[src/rtl/maxpool2x2_stream_if.sv]
// Pixel-in / pooled-out signal bundle for the 2x2 max-pooling stage.
// The master side drives pixels and frame dimensions; the slave side returns pooled results.
interface maxpool2x2_stream_if;
    logic              valid_in;
    logic signed [7:0] din;
    logic        [7:0] img_width;
    logic        [7:0] img_height;
    logic signed [7:0] dout;
    logic              valid_out;
    logic              frame_done;
    logic              cfg_err;

    modport master (
        output valid_in, din, img_width, img_height,
        input  dout, valid_out, frame_done, cfg_err
    );

    modport slave (
        input  valid_in, din, img_width, img_height,
        output dout, valid_out, frame_done, cfg_err
    );
endinterface

[src/rtl/maxpool2x2_stream.sv]
// Streaming 2x2 stride-2 signed INT8 max-pool over a raster-order pixel stream.
// Only half a row of partial maxima is buffered; frames wider than MAX_WIDTH are drained.
module maxpool2x2_stream #(
    parameter int unsigned MAX_WIDTH = 64
) (
    input  logic                 clk,
    input  logic                 rst_n,
    maxpool2x2_stream_if.slave   io_bus
);

    localparam int unsigned Depth = MAX_WIDTH / 2;
    localparam int unsigned IdxW  = (Depth > 1) ? $clog2(Depth) : 1;
    localparam logic [8:0]  MaxW  = 9'(MAX_WIDTH);

    typedef enum logic [1:0] {StIdle, StActive, StDrainErr} state_e;

    state_e            r_state, w_state_nxt;
    logic        [7:0] r_w, r_h, r_col, r_row;
    logic        [7:0] w_w_nxt, w_h_nxt, w_col_nxt, w_row_nxt;
    logic signed [7:0] r_hold, w_hold_nxt;
    logic signed [7:0] r_dout, w_dout_nxt;
    logic              r_valid_out, w_valid_nxt;
    logic              r_frame_done, w_done_nxt;
    logic              r_cfg_err, w_err_nxt;
    logic signed [7:0] r_lbuf [Depth];

    logic        [7:0] w_w, w_h, w_col, w_row;
    logic              w_start, w_zero, w_drain, w_col_last, w_row_last;
    logic              w_lbuf_we;
    logic [IdxW-1:0]   w_idx;
    logic signed [7:0] w_pair;

    function automatic logic signed [7:0] smax(input logic signed [7:0] a,
                                               input logic signed [7:0] b);
        return (a > b) ? a : b;
    endfunction

    // In IDLE the incoming pixel is (0,0) of a new frame using the live dimensions.
    assign w_start    = (r_state == StIdle);
    assign w_zero     = (io_bus.img_width == 8'd0) || (io_bus.img_height == 8'd0);
    assign w_w        = w_start ? (w_zero ? 8'd1 : io_bus.img_width)  : r_w;
    assign w_h        = w_start ? (w_zero ? 8'd1 : io_bus.img_height) : r_h;
    assign w_col      = w_start ? 8'd0 : r_col;
    assign w_row      = w_start ? 8'd0 : r_row;
    assign w_drain    = w_start ? ({1'b0, io_bus.img_width} > MaxW) : (r_state == StDrainErr);
    assign w_col_last = (w_col == w_w - 8'd1);
    assign w_row_last = (w_row == w_h - 8'd1);
    assign w_idx      = w_col[IdxW:1];
    assign w_pair     = smax(r_hold, io_bus.din);

    always_comb begin
        w_state_nxt = r_state;
        w_w_nxt     = r_w;
        w_h_nxt     = r_h;
        w_col_nxt   = r_col;
        w_row_nxt   = r_row;
        w_hold_nxt  = r_hold;
        w_dout_nxt  = r_dout;
        w_valid_nxt = 1'b0;
        w_done_nxt  = 1'b0;
        w_err_nxt   = r_cfg_err;
        w_lbuf_we   = 1'b0;

        if (io_bus.valid_in) begin
            if (w_start) begin
                w_w_nxt     = w_w;
                w_h_nxt     = w_h;
                w_state_nxt = w_drain ? StDrainErr : StActive;
            end
            if (w_drain) begin
                w_err_nxt = 1'b1;
            end else if (!w_col[0]) begin
                w_hold_nxt = io_bus.din;
            end else if (!w_row[0]) begin
                w_lbuf_we = 1'b1;
            end else begin
                w_dout_nxt  = smax(r_lbuf[w_idx], w_pair);
                w_valid_nxt = 1'b1;
            end

            if (w_col_last) begin
                w_col_nxt = 8'd0;
                if (w_row_last) begin
                    w_row_nxt   = 8'd0;
                    w_done_nxt  = 1'b1;
                    w_state_nxt = StIdle;
                end else begin
                    w_row_nxt = w_row + 8'd1;
                end
            end else begin
                w_col_nxt = w_col + 8'd1;
                w_row_nxt = w_row;
            end
        end
    end

    always_ff @(posedge clk or negedge rst_n) begin
        if (!rst_n) begin
            r_state      <= StIdle;
            r_w          <= 8'd0;
            r_h          <= 8'd0;
            r_col        <= 8'd0;
            r_row        <= 8'd0;
            r_hold       <= 8'sd0;
            r_dout       <= 8'sd0;
            r_valid_out  <= 1'b0;
            r_frame_done <= 1'b0;
            r_cfg_err    <= 1'b0;
        end else begin
            r_state      <= w_state_nxt;
            r_w          <= w_w_nxt;
            r_h          <= w_h_nxt;
            r_col        <= w_col_nxt;
            r_row        <= w_row_nxt;
            r_hold       <= w_hold_nxt;
            r_dout       <= w_dout_nxt;
            r_valid_out  <= w_valid_nxt;
            r_frame_done <= w_done_nxt;
            r_cfg_err    <= w_err_nxt;
        end
    end

    // Line buffer carries no reset; every entry is written on an even row before it is read.
    always_ff @(posedge clk) begin
        if (w_lbuf_we) begin
            r_lbuf[w_idx] <= w_pair;
        end
    end

    assign io_bus.dout       = r_dout;
    assign io_bus.valid_out  = r_valid_out;
    assign io_bus.frame_done = r_frame_done;
    assign io_bus.cfg_err    = r_cfg_err;

endmodule

[src/flat_wrapper.sv]
// flat-port wrapper written by rule: the top's interface ports become plain ports
module maxpool2x2_stream_flat 
#(
    parameter int unsigned MAX_WIDTH = 64
)
  (clk, rst_n, io_bus_valid_in, io_bus_din, io_bus_img_width, io_bus_img_height, io_bus_dout, io_bus_valid_out, io_bus_frame_done, io_bus_cfg_err);
  maxpool2x2_stream_if io_bus_i ();
  input  logic clk;
  input  logic rst_n;
  input wire logic [$bits(io_bus_i.valid_in)-1:0] io_bus_valid_in;
  input wire logic [$bits(io_bus_i.din)-1:0] io_bus_din;
  input wire logic [$bits(io_bus_i.img_width)-1:0] io_bus_img_width;
  input wire logic [$bits(io_bus_i.img_height)-1:0] io_bus_img_height;
  output wire logic [$bits(io_bus_i.dout)-1:0] io_bus_dout;
  output wire logic [$bits(io_bus_i.valid_out)-1:0] io_bus_valid_out;
  output wire logic [$bits(io_bus_i.frame_done)-1:0] io_bus_frame_done;
  output wire logic [$bits(io_bus_i.cfg_err)-1:0] io_bus_cfg_err;
  assign io_bus_i.valid_in = io_bus_valid_in;
  assign io_bus_i.din = io_bus_din;
  assign io_bus_i.img_width = io_bus_img_width;
  assign io_bus_i.img_height = io_bus_img_height;
  assign io_bus_dout = io_bus_i.dout;
  assign io_bus_valid_out = io_bus_i.valid_out;
  assign io_bus_frame_done = io_bus_i.frame_done;
  assign io_bus_cfg_err = io_bus_i.cfg_err;
  maxpool2x2_stream #(.MAX_WIDTH(MAX_WIDTH)) u_core (.clk(clk), .rst_n(rst_n), .io_bus(io_bus_i));
endmodule
[config.mk]
export PLATFORM = ihp-sg13g2
export DESIGN_NAME = maxpool2x2_stream_flat
export DESIGN_NICKNAME = d
export VERILOG_FILES = /design/src/rtl/maxpool2x2_stream_if.sv /design/src/rtl/maxpool2x2_stream.sv /design/src/flat_wrapper.sv
export SDC_FILE = /design/constraint.sdc
export NUM_CORES = 1
export LEC_CHECK = 0
export ABC_AREA = 1
export BUFFER_PORTS_ARGS = -buffer_cell sg13g2_buf_2
export CAP_MARGIN = 20
export CORE_ASPECT_RATIO = 0.7
export CORE_MARGIN = 20
export CORE_UTILIZATION = 50
export DETAILED_ROUTE_END_ITERATION = 8
export GPL_TIMING_DRIVEN = 0
export HOLD_SLACK_MARGIN = 0.08
export PLACE_DENSITY_LB_ADDON = 0.3
export SYNTH_ARGS = -nofsm -noshare
export SYNTH_HDL_FRONTEND = slang
export SYNTH_SLANG_ARGS = --single-unit
[constraint.sdc]
create_clock -name clk -period 3.6 [get_ports clk]
set_input_delay 0.9 -clock clk [delete_from_list [all_inputs] [get_ports clk]]
set_output_delay 0.9 -clock clk [all_outputs]
set_load 0.005 [all_outputs]
After elaboration in Yosys (flattened, before gate mapping) --
Memories as Yosys holds them, arrays and structs flattened. Cells that the tools add are included.
Cells by class: add/subtract/negate cells 4, order comparisons 3, equal/unequal tests 3, mux-type cells 29, bitwise operators 2, reduce and logical (&&, ||, !) cells 8
Operators with widths (number):
- 8-bit 2-to-1 mux | 11
- 8-bit by 1-bit adder with 8-bit output (second input constant) | 2
- 8-bit equality test | 2
- 8-bit greater-than comparator | 2
- 8-bit logical NOT | 2
- 8-bit by 1-bit subtractor with 8-bit output (second input constant) | 2
- 1-bit 2-to-1 mux | 14
- 8-bit by 7-bit greater-than comparator with 1-bit output (second input constant) | 1
- 2-bit 2-to-1 mux | 4
- 2-bit AND reduction | 2
- 4-bit AND reduction | 1
- 3-bit AND reduction | 1
- 2-bit equality test (second input constant) | 1
- 2-bit logical NOT | 1
- 1-bit NOT | 2
- 1-bit logical OR | 1
Word-level totals: bits in registers 53, bits in writable memories 256, bits of input ports 27, output and inout bits 11, memories kept 1
Memory list:
- u_core.r_lbuf | depth 32, bits a word 8, read ports 1, clocked after Yosys merged registers in 0, write ports 1, line maxpool2x2_stream.sv:25 | logic signed [7:0] r_lbuf [Depth];

Logic depth before layout (Yosys ltp) --
Gate-level depths: netlist (run 1).
depth in word-level cells 9, depth in mapped cells 25

Least setup slack after synthesis (run 1) --
OpenSTA, ideal clock, no wires.
path type in2reg, start point in io_bus_img_width[0], end point reg u_core.r_row[7], setup time 0.117 ns, data arrival time 2.539 ns, required time 3.483 ns, setup slack 0.944 ns, cell stages on the path 18, path buffers 0, cells stage by stage nor2_2 -> nand2_2 -> nor2_2 -> nand2_2 -> nand2_2 -> o21ai_1 -> nor3_2 -> nand3_1 -> nand2_2 -> xnor2_1 -> nand2_2 -> nor3_2 -> nand3_1 -> nor3_2 -> nand3_1 -> nand2_1 -> nand3_1 -> nand2_1
Between the ends: longest elaborated chain between the ends 8
Ends and longest elaborated chain:
- start, declared | line flat_wrapper.sv:12 | input wire logic [$bits(io_bus_i.img_width)-1:0] io_bus_img_width;
- 8-bit logical NOT | line maxpool2x2_stream.sv:40 | assign w_zero = (io_bus.img_width == 8'd0) || (io_bus.img_height == 8'd0);
- 1-bit logical OR | line maxpool2x2_stream.sv:40
- 8-bit 2-to-1 mux (2 in series) | line maxpool2x2_stream.sv:42 | assign w_h = w_start ? (w_zero ? 8'd1 : io_bus.img_height) : r_h;
- 8-bit by 1-bit subtractor with 8-bit output | line maxpool2x2_stream.sv:47 | assign w_row_last = (w_row == w_h - 8'd1);
- 8-bit equality test | line maxpool2x2_stream.sv:47
- 8-bit 2-to-1 mux | line maxpool2x2_stream.sv:83 | if (w_row_last) begin
- 8-bit 2-to-1 mux * | line maxpool2x2_stream.sv:81 | if (w_col_last) begin
- end signal, assigned | line maxpool2x2_stream.sv:114 | r_row <= w_row_nxt;
- end, declared | line maxpool2x2_stream.sv:18 | logic [7:0] r_w, r_h, r_col, r_row;
Every way passes the cells marked *; elsewhere a longest branch is shown, timed or not. A chain may end at the register's enable or synchronous reset.

Final worst setup path (run 1) --
start point reg u_core.r_state[1], end point reg u_core.r_dout[2] (netlist: u_core.io_bus.dout[2])
Between the ends: longest elaborated chain between the ends 5
Ends and longest elaborated chain:
- start, declared | line maxpool2x2_stream.sv:17 | state_e r_state, w_state_nxt;
- start signal, assigned | line maxpool2x2_stream.sv:99 | r_state <= StIdle;
- start signal, assigned | line maxpool2x2_stream.sv:110 | r_state <= w_state_nxt;
- 2-bit logical NOT | line maxpool2x2_stream.sv:39 | assign w_start = (r_state == StIdle);
- 8-bit 2-to-1 mux | line maxpool2x2_stream.sv:43 | assign w_col = w_start ? 8'd0 : r_col;
- memory 32 x 8 bit
- 8-bit greater-than comparator | line maxpool2x2_stream.sv:35 | return (a > b) ? a : b;
- 8-bit 2-to-1 mux | line maxpool2x2_stream.sv:35
- end signal, assigned | line maxpool2x2_stream.sv:116 | r_dout <= w_dout_nxt;
- end, declared | line maxpool2x2_stream.sv:21 | logic signed [7:0] r_dout, w_dout_nxt;
Several ways; a longest one is shown, not always the timed one.

==> impl_metrics.yaml, run 1 <==
placed_design:
  post-dp-hpwl_um: 56460
  gp_congestion: 0.5068
  postPlaceCellArea_um2: 30120
  port-buffer-count: 37
  dpl.cell_count: 2150
die:
  ioPinCount: 38
  core-area_um2: 52440
  fp-row-count: 50
  nWellTaps: 0
  initial_core_util_pct: 51.61
  die_w_um: 318.1
  die-height_um: 234.7
  die-area_um2: 74640
timing:
  fmax_mhz: 294.2
  fin_skew_ns: 0.008457
  hold_viol_final: 0
  drv_fanout: 0
  setup-violations-final: 0
  worst_slew_pin_slew_ns: 0.4298
  fin_crit_ns: 3.399
  max_slew_margin_pct: 82.86
  slew_violations: 0
  fin_crit_sh_pct: 94.41
synth:
  ys_types: 31
  ys_top_cells_by_count: "352 x nor2_1, 311 x a21oi_1, 309 x dfrbpq_1"
  ys.flop_type: "dfrbpq_1"
  synth_seq_area_share_pct: 55.94
  synthTopCellsByArea: "dfrbpq_1 56%, a21oi_1 10%, nor2_1 9.4%, nand3_1 4.8%, nand2_1 4.5%"
  postSynthAreaPerCell_um2: 15.57
  synth_area_leader_cell: "dfrbpq_1"
  yosys_warnings: 1
  yosysTopAreaCellShare_pct: 55.94
  yosysMostFrequentCell: "nor2_1"
  syn_area_um2: 27060
  synthCells: 1738
  ys_seq_elements: 309
cts:
  clk_latency_ns: 0.27
  cts-root-buf: "buf_16"
  cts_tree: "done"
  htreeDepth: 3
  hold_buffers: 0
  ctsLongestPathBuffers: 3
  cts_setup_buffers: 0
  clock-sinks: 309
  path_clk_slew_ns: 0.02
  cts_buffers: 48
global_route:
  grt_max_degree: 9
  grt_pass1_wl_um: 106100
  grt_pass1_vias: 13950
  antenna_found_initial: 0
  grt_use_total_pct: 12.57
  grt_overflow: 0
route:
  drc: 0
  viasPerCell: 6.400
  drt_iter0_markers: 1177
  routed_wl_um: 73470
  dr.pass1.iters: 5
  antenna_left: 0
  wl_per_cell_um: 33.40
  num_vias: 14080
setup_path:
  r2r-end: "u_core.io_bus.dout[2]"
  critPathMaxFanout: 8
  crit_start: "u_core.r_state[1]"
  critPathBufInv: 7
  rr_worst_depth: 19
  ff2ff_setup_slack_ns: 0.20
  crit_arrival_ns: 3.52
  crit_chain: "nor2_2, buf_8, buf_2, nor2_1, buf_1, buf_1, buf_1, buf_1, buf_1, nand4_1, nand3_1, nand3_1, nand2_1, a21oi_1, nand2_2, nand2_2, nand2_1, nand3_1, o21ai_1"
  crit_top_cell: "buf_1"
  critPathRequiredTime_ns: 3.72
  r2r_start: "u_core.r_state[1]"
  start_kind: "register"
  crit_cells: 19
  cp-endpoint: "u_core.io_bus.dout[2]"
  critical_path_class: "register to register"
  max_stage_delay_ns: 0.39
  crit_family: "buffers and inverters"
  crit_slowest_cell: "buf_1"
  cp-end-kind: "register"
cells_and_area:
  fin_area_um2: 32550
  multi_input_area_um2: 10510
  ff_latch_area_um2: 15140
  layout-drive-gt1-share_pct: 8.955
  syn_to_final_growth_pct: 20.28
  nNetsFinal: 2227
  n_antenna_cell: 0
  fill_cells: 2722
  instances_no_fill: 2200
min_path:
  hold_path.class: "register to register"
power:
  power_density_nw_per_um2: 394.0
  p_leak_nw: 1412
  ir_worst_vdd_mv: 7.048
run_status:
  status: "finished, final reports clean"
run:
  maxCapViolCount: 0
-- layout make-up --
class                   count  share of cell area, %
flip-flops and latches    309                  46.50
multi-input cells        1212                  32.29
clock buffers              50                  6.900
tie cells                 256                  5.708
repair buffers            157                  3.913
plain buffers             115                  2.954
inverters                 101                  1.728
-- worst reg2reg max path, stage by stage (launching register included) --
cell	delay (ns)
dfrbpq_1	0.21
nor2_2	0.06
buf_8	0.08
buf_2	0.14
nor2_1	0.22
buf_1	0.21
buf_1	0.19
buf_1	0.39
buf_1	0.25
buf_1	0.33
nand4_1	0.29
nand3_1	0.12
nand3_1	0.16
nand2_1	0.10
a21oi_1	0.09
nand2_2	0.09
nand2_2	0.12
nand2_1	0.06
nand3_1	0.08
o21ai_1	0.07
-- worst min-delay path by stage --
stage	from	endpoint	slack, ns	cells after the start
2_1_floorplan	u_core.io_bus.cfg_err	u_core.io_bus.cfg_err	0.27	2
3_3_place_gp	u_core.r_w[6]	u_core.r_w[6]	0.28	2
3_5_place_dp	u_core.io_bus.cfg_err	u_core.io_bus.cfg_err	0.28	2
4_1_cts	u_core.io_bus.cfg_err	u_core.io_bus.cfg_err	0.29	2
5_1_grt	u_core.r_lbuf[22][4]	u_core.r_lbuf[22][4]	0.31	2
6_report	u_core.io_bus.cfg_err	u_core.io_bus.cfg_err	0.29	2
-- power by group --
part	switching, W	internal, W
sequential	0.000301	0.00576
clock	0.00105	0.00200
combinational	0.00264	0.00107
total	0.00399	0.00883
-- through the flow --
stage	util (%)	setup slack [ns]	hold slack (ns)	TNS (ns)	total power [W]
floorplan	-	0.9438	0.2670	0	0.008027
global placement	55.78	0.5177	0.2790	0	0.009235
detailed placement	57.44	-0.5599	0.2824	-99.10	0.009591
CTS	61.98	0.006050	0.2903	0	0.01264
global route	62.08	-0.003168	0.3079	-0.003168	0.01326
finish	62.08	0.2011	0.2865	0	0.01282
-- cell usage in the layout (no fill, tap or decap), types with 2 or more instances in the layout --
| master | count |
|---|---|
| nand2b_1 | 5 |
| buf_8 | 2 |
| nor2b_1 | 6 |
| o21ai_1 | 57 |
| nor3_1 | 15 |
| nor2_2 | 39 |
| dfrbpq_1 | 309 |
| nand3b_1 | 2 |
| nand2_1 | 166 |
| a22oi_1 | 98 |
| tiehi | 256 |
| xnor2_1 | 7 |
| a21oi_1 | 311 |
| nor3_2 | 3 |
| nand3_1 | 144 |
| xor2_1 | 3 |
| nor2_1 | 322 |
| buf_4 | 15 |
| inv_2 | 4 |
| inv_1 | 96 |
| nand2_2 | 8 |
| buf_1 | 181 |
| buf_16 | 49 |
| nand4_1 | 20 |
| buf_2 | 75 |
-- what timing repair did --
item | 4_1_cts | 5_1_grt
resized for setup | 45 | 16
pin swaps | 1 | 1
setup endpoints to repair | 264 | 159
-- kinds of logic (layout without fill, tap and decap cells) --
group,Yosys count,after routing,share of synthesized area [%]
AOI/OAI and AO/OA,469,469,16.42
xor gates and xnor gates,10,10,0.5364
buffers and inverters,216,423,5.612
DFF,309,309,55.94
other,1,256,0.02682
and+or+nand+nor,733,733,21.46
-- state kept, by name, summed over array words and instances (netlist names), 2 cells and up --
name / count
u_core.r_lbuf: 256
u_core.r_row: 8
u_core.io_bus.dout: 8
u_core.r_col: 8
u_core.r_hold: 8
u_core.r_state: 2
u_core.r_w: 8
u_core.r_h: 8
-- routing by layer --
metal	global-route usage (%)	wire [um]	vias to the layer above
Metal5	0.2047	673	-
Metal4	1.080	5115	73
Metal3	23.30	37090	696
Metal2	25.93	30600	6501
Metal1	-	-	6809
Note: power is estimated with default switching activity, not from simulation.
==> run 2: changes to the inputs <==
- ABC_AREA: 1 -> default
==> run 2 against run 1 <==
Compared with the run above:
- utilization decreased by 1.9 points
- combinational power barely moved
- final area rose by 7.6%
- register-to-register slack worse by 0.12 ns
- sequential power decreased by 13%
- worst hold slack got worse by 0.0052 ns
- power shrank 6.0%
- clock-buffer cell count unchanged
- global-route usage rose by 1.3 points
- sequential share of layout area fell by 3.3 points
- highest routed layer unchanged
==> impl_metrics.yaml, run 2 <==
run_status:
  status: "finished, final reports clean"
setup_path:
  critical_path_class: "register to register"
  r2r_start: "u_core.r_state[1]"
  r2r-end: "u_core.io_bus.dout[3]"
  crit_top_cell: "buf_2"
  ff2ff_setup_slack_ns: 0.09
  rr_worst_depth: 20
  critPathMaxFanout: 8
  crit_chain: "buf_8, buf_1, or2_1, buf_4, buf_4, buf_1, buf_2, buf_2, buf_2, buf_2, a22oi_1, o21ai_1, nand2_1, mux4_1, buf_2, buf_1, a22oi_1, o21ai_1, a21oi_1, a21oi_1"
  cp-end-kind: "register"
  critPathRequiredTime_ns: 3.74
  crit_slowest_cell: "buf_1"
  crit_arrival_ns: 3.66
  max_stage_delay_ns: 0.29
  start_kind: "register"
min_path:
  hold_path.class: "register to register"
  hold_path.startpoint: "u_core.r_lbuf[28][7]"
  hold-path-endpoint: "u_core.r_lbuf[28][7]"
  min_path_cells: 2
synth:
  synth_area_leader_cell: "dfrbpq_1"
  synthCells: 1803
  ys_seq_elements: 309
  yosysMostFrequentCell: "nand2_1"
  postSynthAreaPerCell_um2: 16.39
  synth_seq_area_share_pct: 51.22
  yosys_warnings: 1
  ys_top_cells_by_count: "319 x nand2_1, 318 x o21ai_1, 309 x dfrbpq_1"
  syn_area_um2: 29550
  ys.flop_type: "dfrbpq_1"
  synthTopCellsByArea: "dfrbpq_1 51%, o21ai_1 9.8%, nand2_1 7.8%, a221oi_1 3.0%, a21oi_1 2.8%"
  ys_types: 37
  yosysTopAreaCellShare_pct: 51.22
power:
  finalPower_w: 0.01206
  ir_worst_vdd_mv: 8.453
  power_density_nw_per_um2: 344.4
  p_leak_nw: 1647
route:
  wl_metal2_um: 33300
  routed_wl_um: 86490
  drc: 0
  metal4_wirelength_um: 6265
  viasPerCell: 6.770
  wl_per_cell_um: 37.83
  dr_wl_metal3_um: 44570
  drt_iter0_markers: 1487
  antenna_left: 0
  num_vias: 15480
  dr.pass1.iters: 5
die:
  ioPinCount: 38
  die_w_um: 330.6
  die-height_um: 243.4
  nWellTaps: 0
  initial_core_util_pct: 50.80
  fp-row-count: 53
  die-area_um2: 80460
  core-area_um2: 58180
timing:
  hold_viol_final: 0
  slew_violations: 0
  worst_slew_pin_slew_ns: 0.6060
  fin_crit_sh_pct: 97.64
  setup-violations-final: 0
  rsz0062_at_grt: "false"
  drv_fanout: 0
  max_slew_margin_pct: 75.83
  fin_crit_ns: 3.515
  fin_skew_ns: 0.008956
  fmax_mhz: 284.5
cts:
  htreeDepth: 3
  ctsLongestPathBuffers: 3
  cts_buffers: 48
  path_clk_slew_ns: 0.02
  cts_tree: "done"
  cts-root-buf: "buf_16"
  hold_buffers: 0
  clock-sinks: 309
  clk_latency_ns: 0.27
placed_design:
  gp_congestion: 0.6015
  dpl.cell_count: 2234
  post-dp-hpwl_um: 68880
  postPlaceCellArea_um2: 32750
  port-buffer-count: 36
global_route:
  grt_pass1_vias: 15150
  grt_use_total_pct: 13.91
  grt_max_degree: 9
  antenna_found_initial: 0
  grt_pass1_wl_um: 122700
  grt_overflow: 0
cells_and_area:
  top_register: "u_core.r_lbuf"
  layout_common_cells: "319 x nand2_1, 318 x o21ai_1, 309 x dfrbpq_1, 256 x tiehi, 246 x buf_1"
  fill_cells: 3023
  final_common_cell: "nand2_1"
  n_antenna_cell: 0
  syn_to_final_growth_pct: 18.50
  fin_area_um2: 35020
  nNetsFinal: 2313
  layout-drive-gt1-share_pct: 7.655
  largest_register_ff_count: 256
  instances_no_fill: 2286
run:
  maxCapViolCount: 0
==> run 2: changes by cell type after synthesis, moves of 44 or more <==
| cell | before | now |
|---|---|---|
| a21o_1 | 1 | 46 |
| a21oi_1 | 311 | 90 |
| a221oi_1 | 1 | 62 |
| a22oi_1 | 98 | 34 |
| and2_1 | 1 | 55 |
| inv_1 | 99 | 38 |
| mux2_1 | 0 | 44 |
| nand2_1 | 167 | 319 |
| nand3_1 | 144 | 44 |
| nor2_1 | 352 | 74 |
| o21ai_1 | 57 | 318 |
==> run 2: cell type report <==
class | count | area (um2) | area share, %
Sequential cell | 309 | 15140 | 43.22
Multi-Input combinational cell | 1273 | 12520 | 35.75
Clock buffer | 50 | 2246 | 6.414
Tie cell | 256 | 1858 | 5.305
Buffer | 181 | 1669 | 4.766
Timing Repair Buffer | 178 | 1372 | 3.917
Inverter | 39 | 217.7 | 0.6217
==> run 2: stage by stage <==
step / setup slack [ns] / hold WS (ns) / util (%) / TNS [ns]
finish: 0.08507 / 0.2813 / 60.20 / 0
global route: 0.01835 / 0.2932 / 60.20 / 0
CTS: 0.09700 / 0.2828 / 60.16 / 0
detailed placement: -0.1554 / 0.2762 / 56.29 / -0.7824
global placement: 0.5268 / 0.2690 / 54.54 / 0
floorplan: 0.8454 / 0.2604 / - / 0
==> run 2: logic make-up after synthesis <==
family | synth area share, %
flip-flops | 51.22
buffers and inverters | 6.385
XOR/XNOR | 0.6877
multiplexers | 4.636
AO/OA/AOI/OAI | 18.80
AND/OR/NAND/NOR | 18.25
other | 0.02456
==> run 2: worst max-delay path by stage <==
stage                                   start               endpoint  slack [ns]  cells after the start
after CTS                     u_core.r_col[2]  u_core.io_bus.dout[3]         0.1                     21
after global placement          io_bus_din[0]  u_core.io_bus.dout[4]        0.53                     16
final                       u_core.r_state[1]  u_core.io_bus.dout[3]        0.09                     20
after global routing        u_core.r_state[1]  u_core.io_bus.dout[3]        0.02                     20
after floorplan           io_bus_img_width[2]        u_core.r_row[4]        0.85                     15
after detailed placement      u_core.r_col[1]  u_core.io_bus.dout[3]       -0.16                     18
==> run 2: critical path: cells and delay by family, from the launching register on <==
kind / cells / cell delay (ns)
buffers and inverters: 11 / 2.00
AO/OA/AOI/OAI: 6 / 0.67
multiplexers: 1 / 0.29
flip-flops: 1 / 0.18
AND/OR/NAND/NOR: 2 / 0.24
==> run 2: per-layer routing <==
metal,track usage (%),vias to the layer above,part of all wire (%)
Metal5,0.9411,-,2.7
Metal4,0.9943,144,7.2
Metal1,-,7231,-
Metal3,26.66,947,52
Metal2,26.87,7155,39
==> run 2: what timing repair did <==
item | 4_1_cts | 5_1_grt
setup buffers | 0 | 2
gates resized for setup | 3 | 5
pin swaps | 0 | 2
endpoints found under the setup margin | 8 | 10
==> run 2: power breakdown <==
part / internal (W) / switching (W)
Sequential: 0.00512 / 0.000160
Clock: 0.00200 / 0.00106
Combinational: 0.00124 / 0.00247
==> run 3: changes to the inputs <==
--- a/config.mk
+++ b/config.mk
@@ -15,4 +15,5 @@
 export HOLD_SLACK_MARGIN = 0.08
 export PLACE_DENSITY_LB_ADDON = 0.3
+export SETUP_SLACK_MARGIN = 0.5
 export SYNTH_ARGS = -nofsm -noshare
 export SYNTH_HDL_FRONTEND = slang
==> constraint.sdc (replaced) <==
create_clock -name clk -period 3.6 [get_ports clk]
set_input_delay 0.9 -clock clk [delete_from_list [all_inputs] [get_ports clk]]
set_output_delay 0.9 -clock clk [all_outputs]
set_load 0.05 [all_outputs]
==> run 3 against run 2 <==
Compared with the run above:
- sequential share of layout area is 0.27 points lower
- combinational power is 3% higher
- clock-buffer cell count stayed put
- via count is 0.52% higher
- critical path type unchanged
- largest power group unchanged
==> impl_metrics.yaml, run 3 (synthesized netlist as in run 2, its figures left out) <==
run_status:
  status: "finished, final reports clean"
cells_and_area:
  nNetsFinal: 2328
  n_antenna_cell: 0
  fill_cells: 3011
  layout-drive-gt1-share_pct: 8.779
  largest_register_ff_count: 256
  final_common_cell: "nand2_1"
  top_register: "u_core.r_lbuf"
  layout_common_cells: "319 x nand2_1, 318 x o21ai_1, 309 x dfrbpq_1, 256 x tiehi, 236 x buf_1"
  syn_to_final_growth_pct: 19.26
route:
  num_vias: 15560
  antenna_left: 0
  metal4_wirelength_um: 6361
  wl_metal2_um: 33430
  dr_wl_metal3_um: 44400
  drc: 0
  drt_iter0_markers: 1479
  wl_per_cell_um: 37.75
  routed_wl_um: 86860
  viasPerCell: 6.761
  dr.pass1.iters: 8
timing:
  drv_fanout: 0
  fin_crit_ns: 3.137
  fin_setup_tns_ns: 0
  hold_viol_final: 0
  setup-violations-final: 0
  fmax_mhz: 318.7
  max_slew_margin_pct: 77.51
  fin_crit_sh_pct: 87.15
  rsz0062_at_grt: "false"
  worst_slew_pin_slew_ns: 0.5640
  slew_violations: 0
  hold_ws_ns: 0.2810
  fin_skew_ns: 0.008132
global_route:
  grt_pass1_vias: 15160
  grt_overflow: 0
  grt_use_total_pct: 13.93
  antenna_found_initial: 0
  grt_max_degree: 9
  grt_pass1_wl_um: 123000
cts:
  hold_buffers: 0
  clock-sinks: 309
  cts-root-buf: "buf_16"
  cts_buffers: 48
  ctsLongestPathBuffers: 3
  clk_latency_ns: 0.27
  htreeDepth: 3
  cts_tree: "done"
  path_clk_slew_ns: 0.03
die:
  die-height_um: 243.4
  nWellTaps: 0
  initial_core_util_pct: 50.80
  ioPinCount: 38
  die_w_um: 330.6
  fp-row-count: 53
  die-area_um2: 80460
  core-area_um2: 58180
setup_path:
  critPathBufInv: 8
  start_kind: "register"
  crit_family: "buffers and inverters"
  cp-end-kind: "register"
  critPathRequiredTime_ns: 3.75
  max_stage_delay_ns: 0.32
  crit_chain: "buf_2, buf_1, buf_2, buf_1, buf_1, buf_1, a221oi_1, o21ai_1, nand3b_1, nand3_1, o21ai_1, nor2b_1, a21o_1, inv_1, and2_1, buf_2, mux2_1"
  critical_path_class: "register to register"
  crit_slowest_cell: "buf_1"
  crit_arrival_ns: 3.29
  crit_top_cell: "buf_1"
  critPathMaxFanout: 8
  ff2ff_setup_slack_ns: 0.46
power:
  power_density_nw_per_um2: 345.4
  power_switching_w: 0.003750
  comb_power_share_pct: 31.5
  intPower_w: 0.008424
  ir_worst_vdd_mv: 8.015
  clockPowerShare_pct: 25.1
  pwr-share-seq_pct: 43.4
  p_leak_nw: 1638
  switching_share_pct: 30.80
placed_design:
  gp_congestion: 0.6015
  port-buffer-count: 36
  post-dp-hpwl_um: 68880
run:
  maxCapViolCount: 0
min_path:
  hold_path.class: "register to register"
## run 3: cell count changes in the layout (fill, tap and decap cells not counted), sizes merged
cell  previous run  this run
buf            409       424
## run 3: power by group through the flow
stage	Sequential (W)	Combinational (W)	Clock, W
detailed placement	0.00531	0.00356	0
global placement	0.00530	0.00320	0
floorplan	0.00530	0.00205	0
global route	0.00530	0.00398	0.00317
finish	0.00528	0.00383	0.00306
CTS	0.00527	0.00362	0.00304
## run 3: path summary, 6_finish.rpt
check	start	to	depth (start not counted)
setup / recovery	u_core.r_col[3]	u_core.io_bus.dout[4]	17
hold / removal	u_core.r_lbuf[28][7]	u_core.r_lbuf[28][7]	2
setup reg to reg	u_core.r_col[3]	u_core.io_bus.dout[4]	17
hold reg to reg	u_core.r_lbuf[28][7]	u_core.r_lbuf[28][7]	2
max in group asynchronous	rst_n	u_core.r_w[7]	4
min in group asynchronous	rst_n	u_core.r_w[0]	2
## run 3: per-layer routing
metal | vias up | part of all wire (%) | global-route usage, %
Metal5 | - | 3.1 | 1.095
Metal4 | 157 | 7.3 | 1.032
Metal3 | 956 | 51 | 26.54
Metal2 | 7178 | 38 | 26.92
Metal1 | 7266 | - | -
## run 3: what timing repair did
action                                 4_1_cts  5_1_grt
setup buffers                                7       10
pin swaps                                    4        8
endpoints found under the hold margin        0        0
resized for setup                           20       22
setup endpoints to repair                   26       37
## run 3: per-stage QoR
step,instance area (um2),util (%),instances,power [W],setup WS [ns]
floorplan,31400,-,2058,0.007357,0.8454
global placement,31730,54.54,2094,0.008494,0.5268
finish,35240,60.58,2301,0.01218,0.4627
detailed placement,32750,56.29,2234,0.008867,-0.1554
CTS,35090,60.32,2291,0.01193,0.5027
global route,35240,60.58,2301,0.01245,0.5085
## run 3: cell type report
class / instances / area (um2) / area share [%]
Inverter: 39 / 217.7 / 0.6178
Timing Repair Buffer: 193 / 1573 / 4.463
Sequential cell: 309 / 15140 / 42.95
Multi-Input combinational cell: 1273 / 12530 / 35.55
Buffer: 181 / 1684 / 4.777
Tie cell: 256 / 1858 / 5.272
Clock buffer: 50 / 2246 / 6.373
## run 3: worst min-delay path, cell delays in order (launching register included)
cell and delay, ns:
dfrbpq_1 0.17, nand2_1 0.04, o21ai_1 0.04
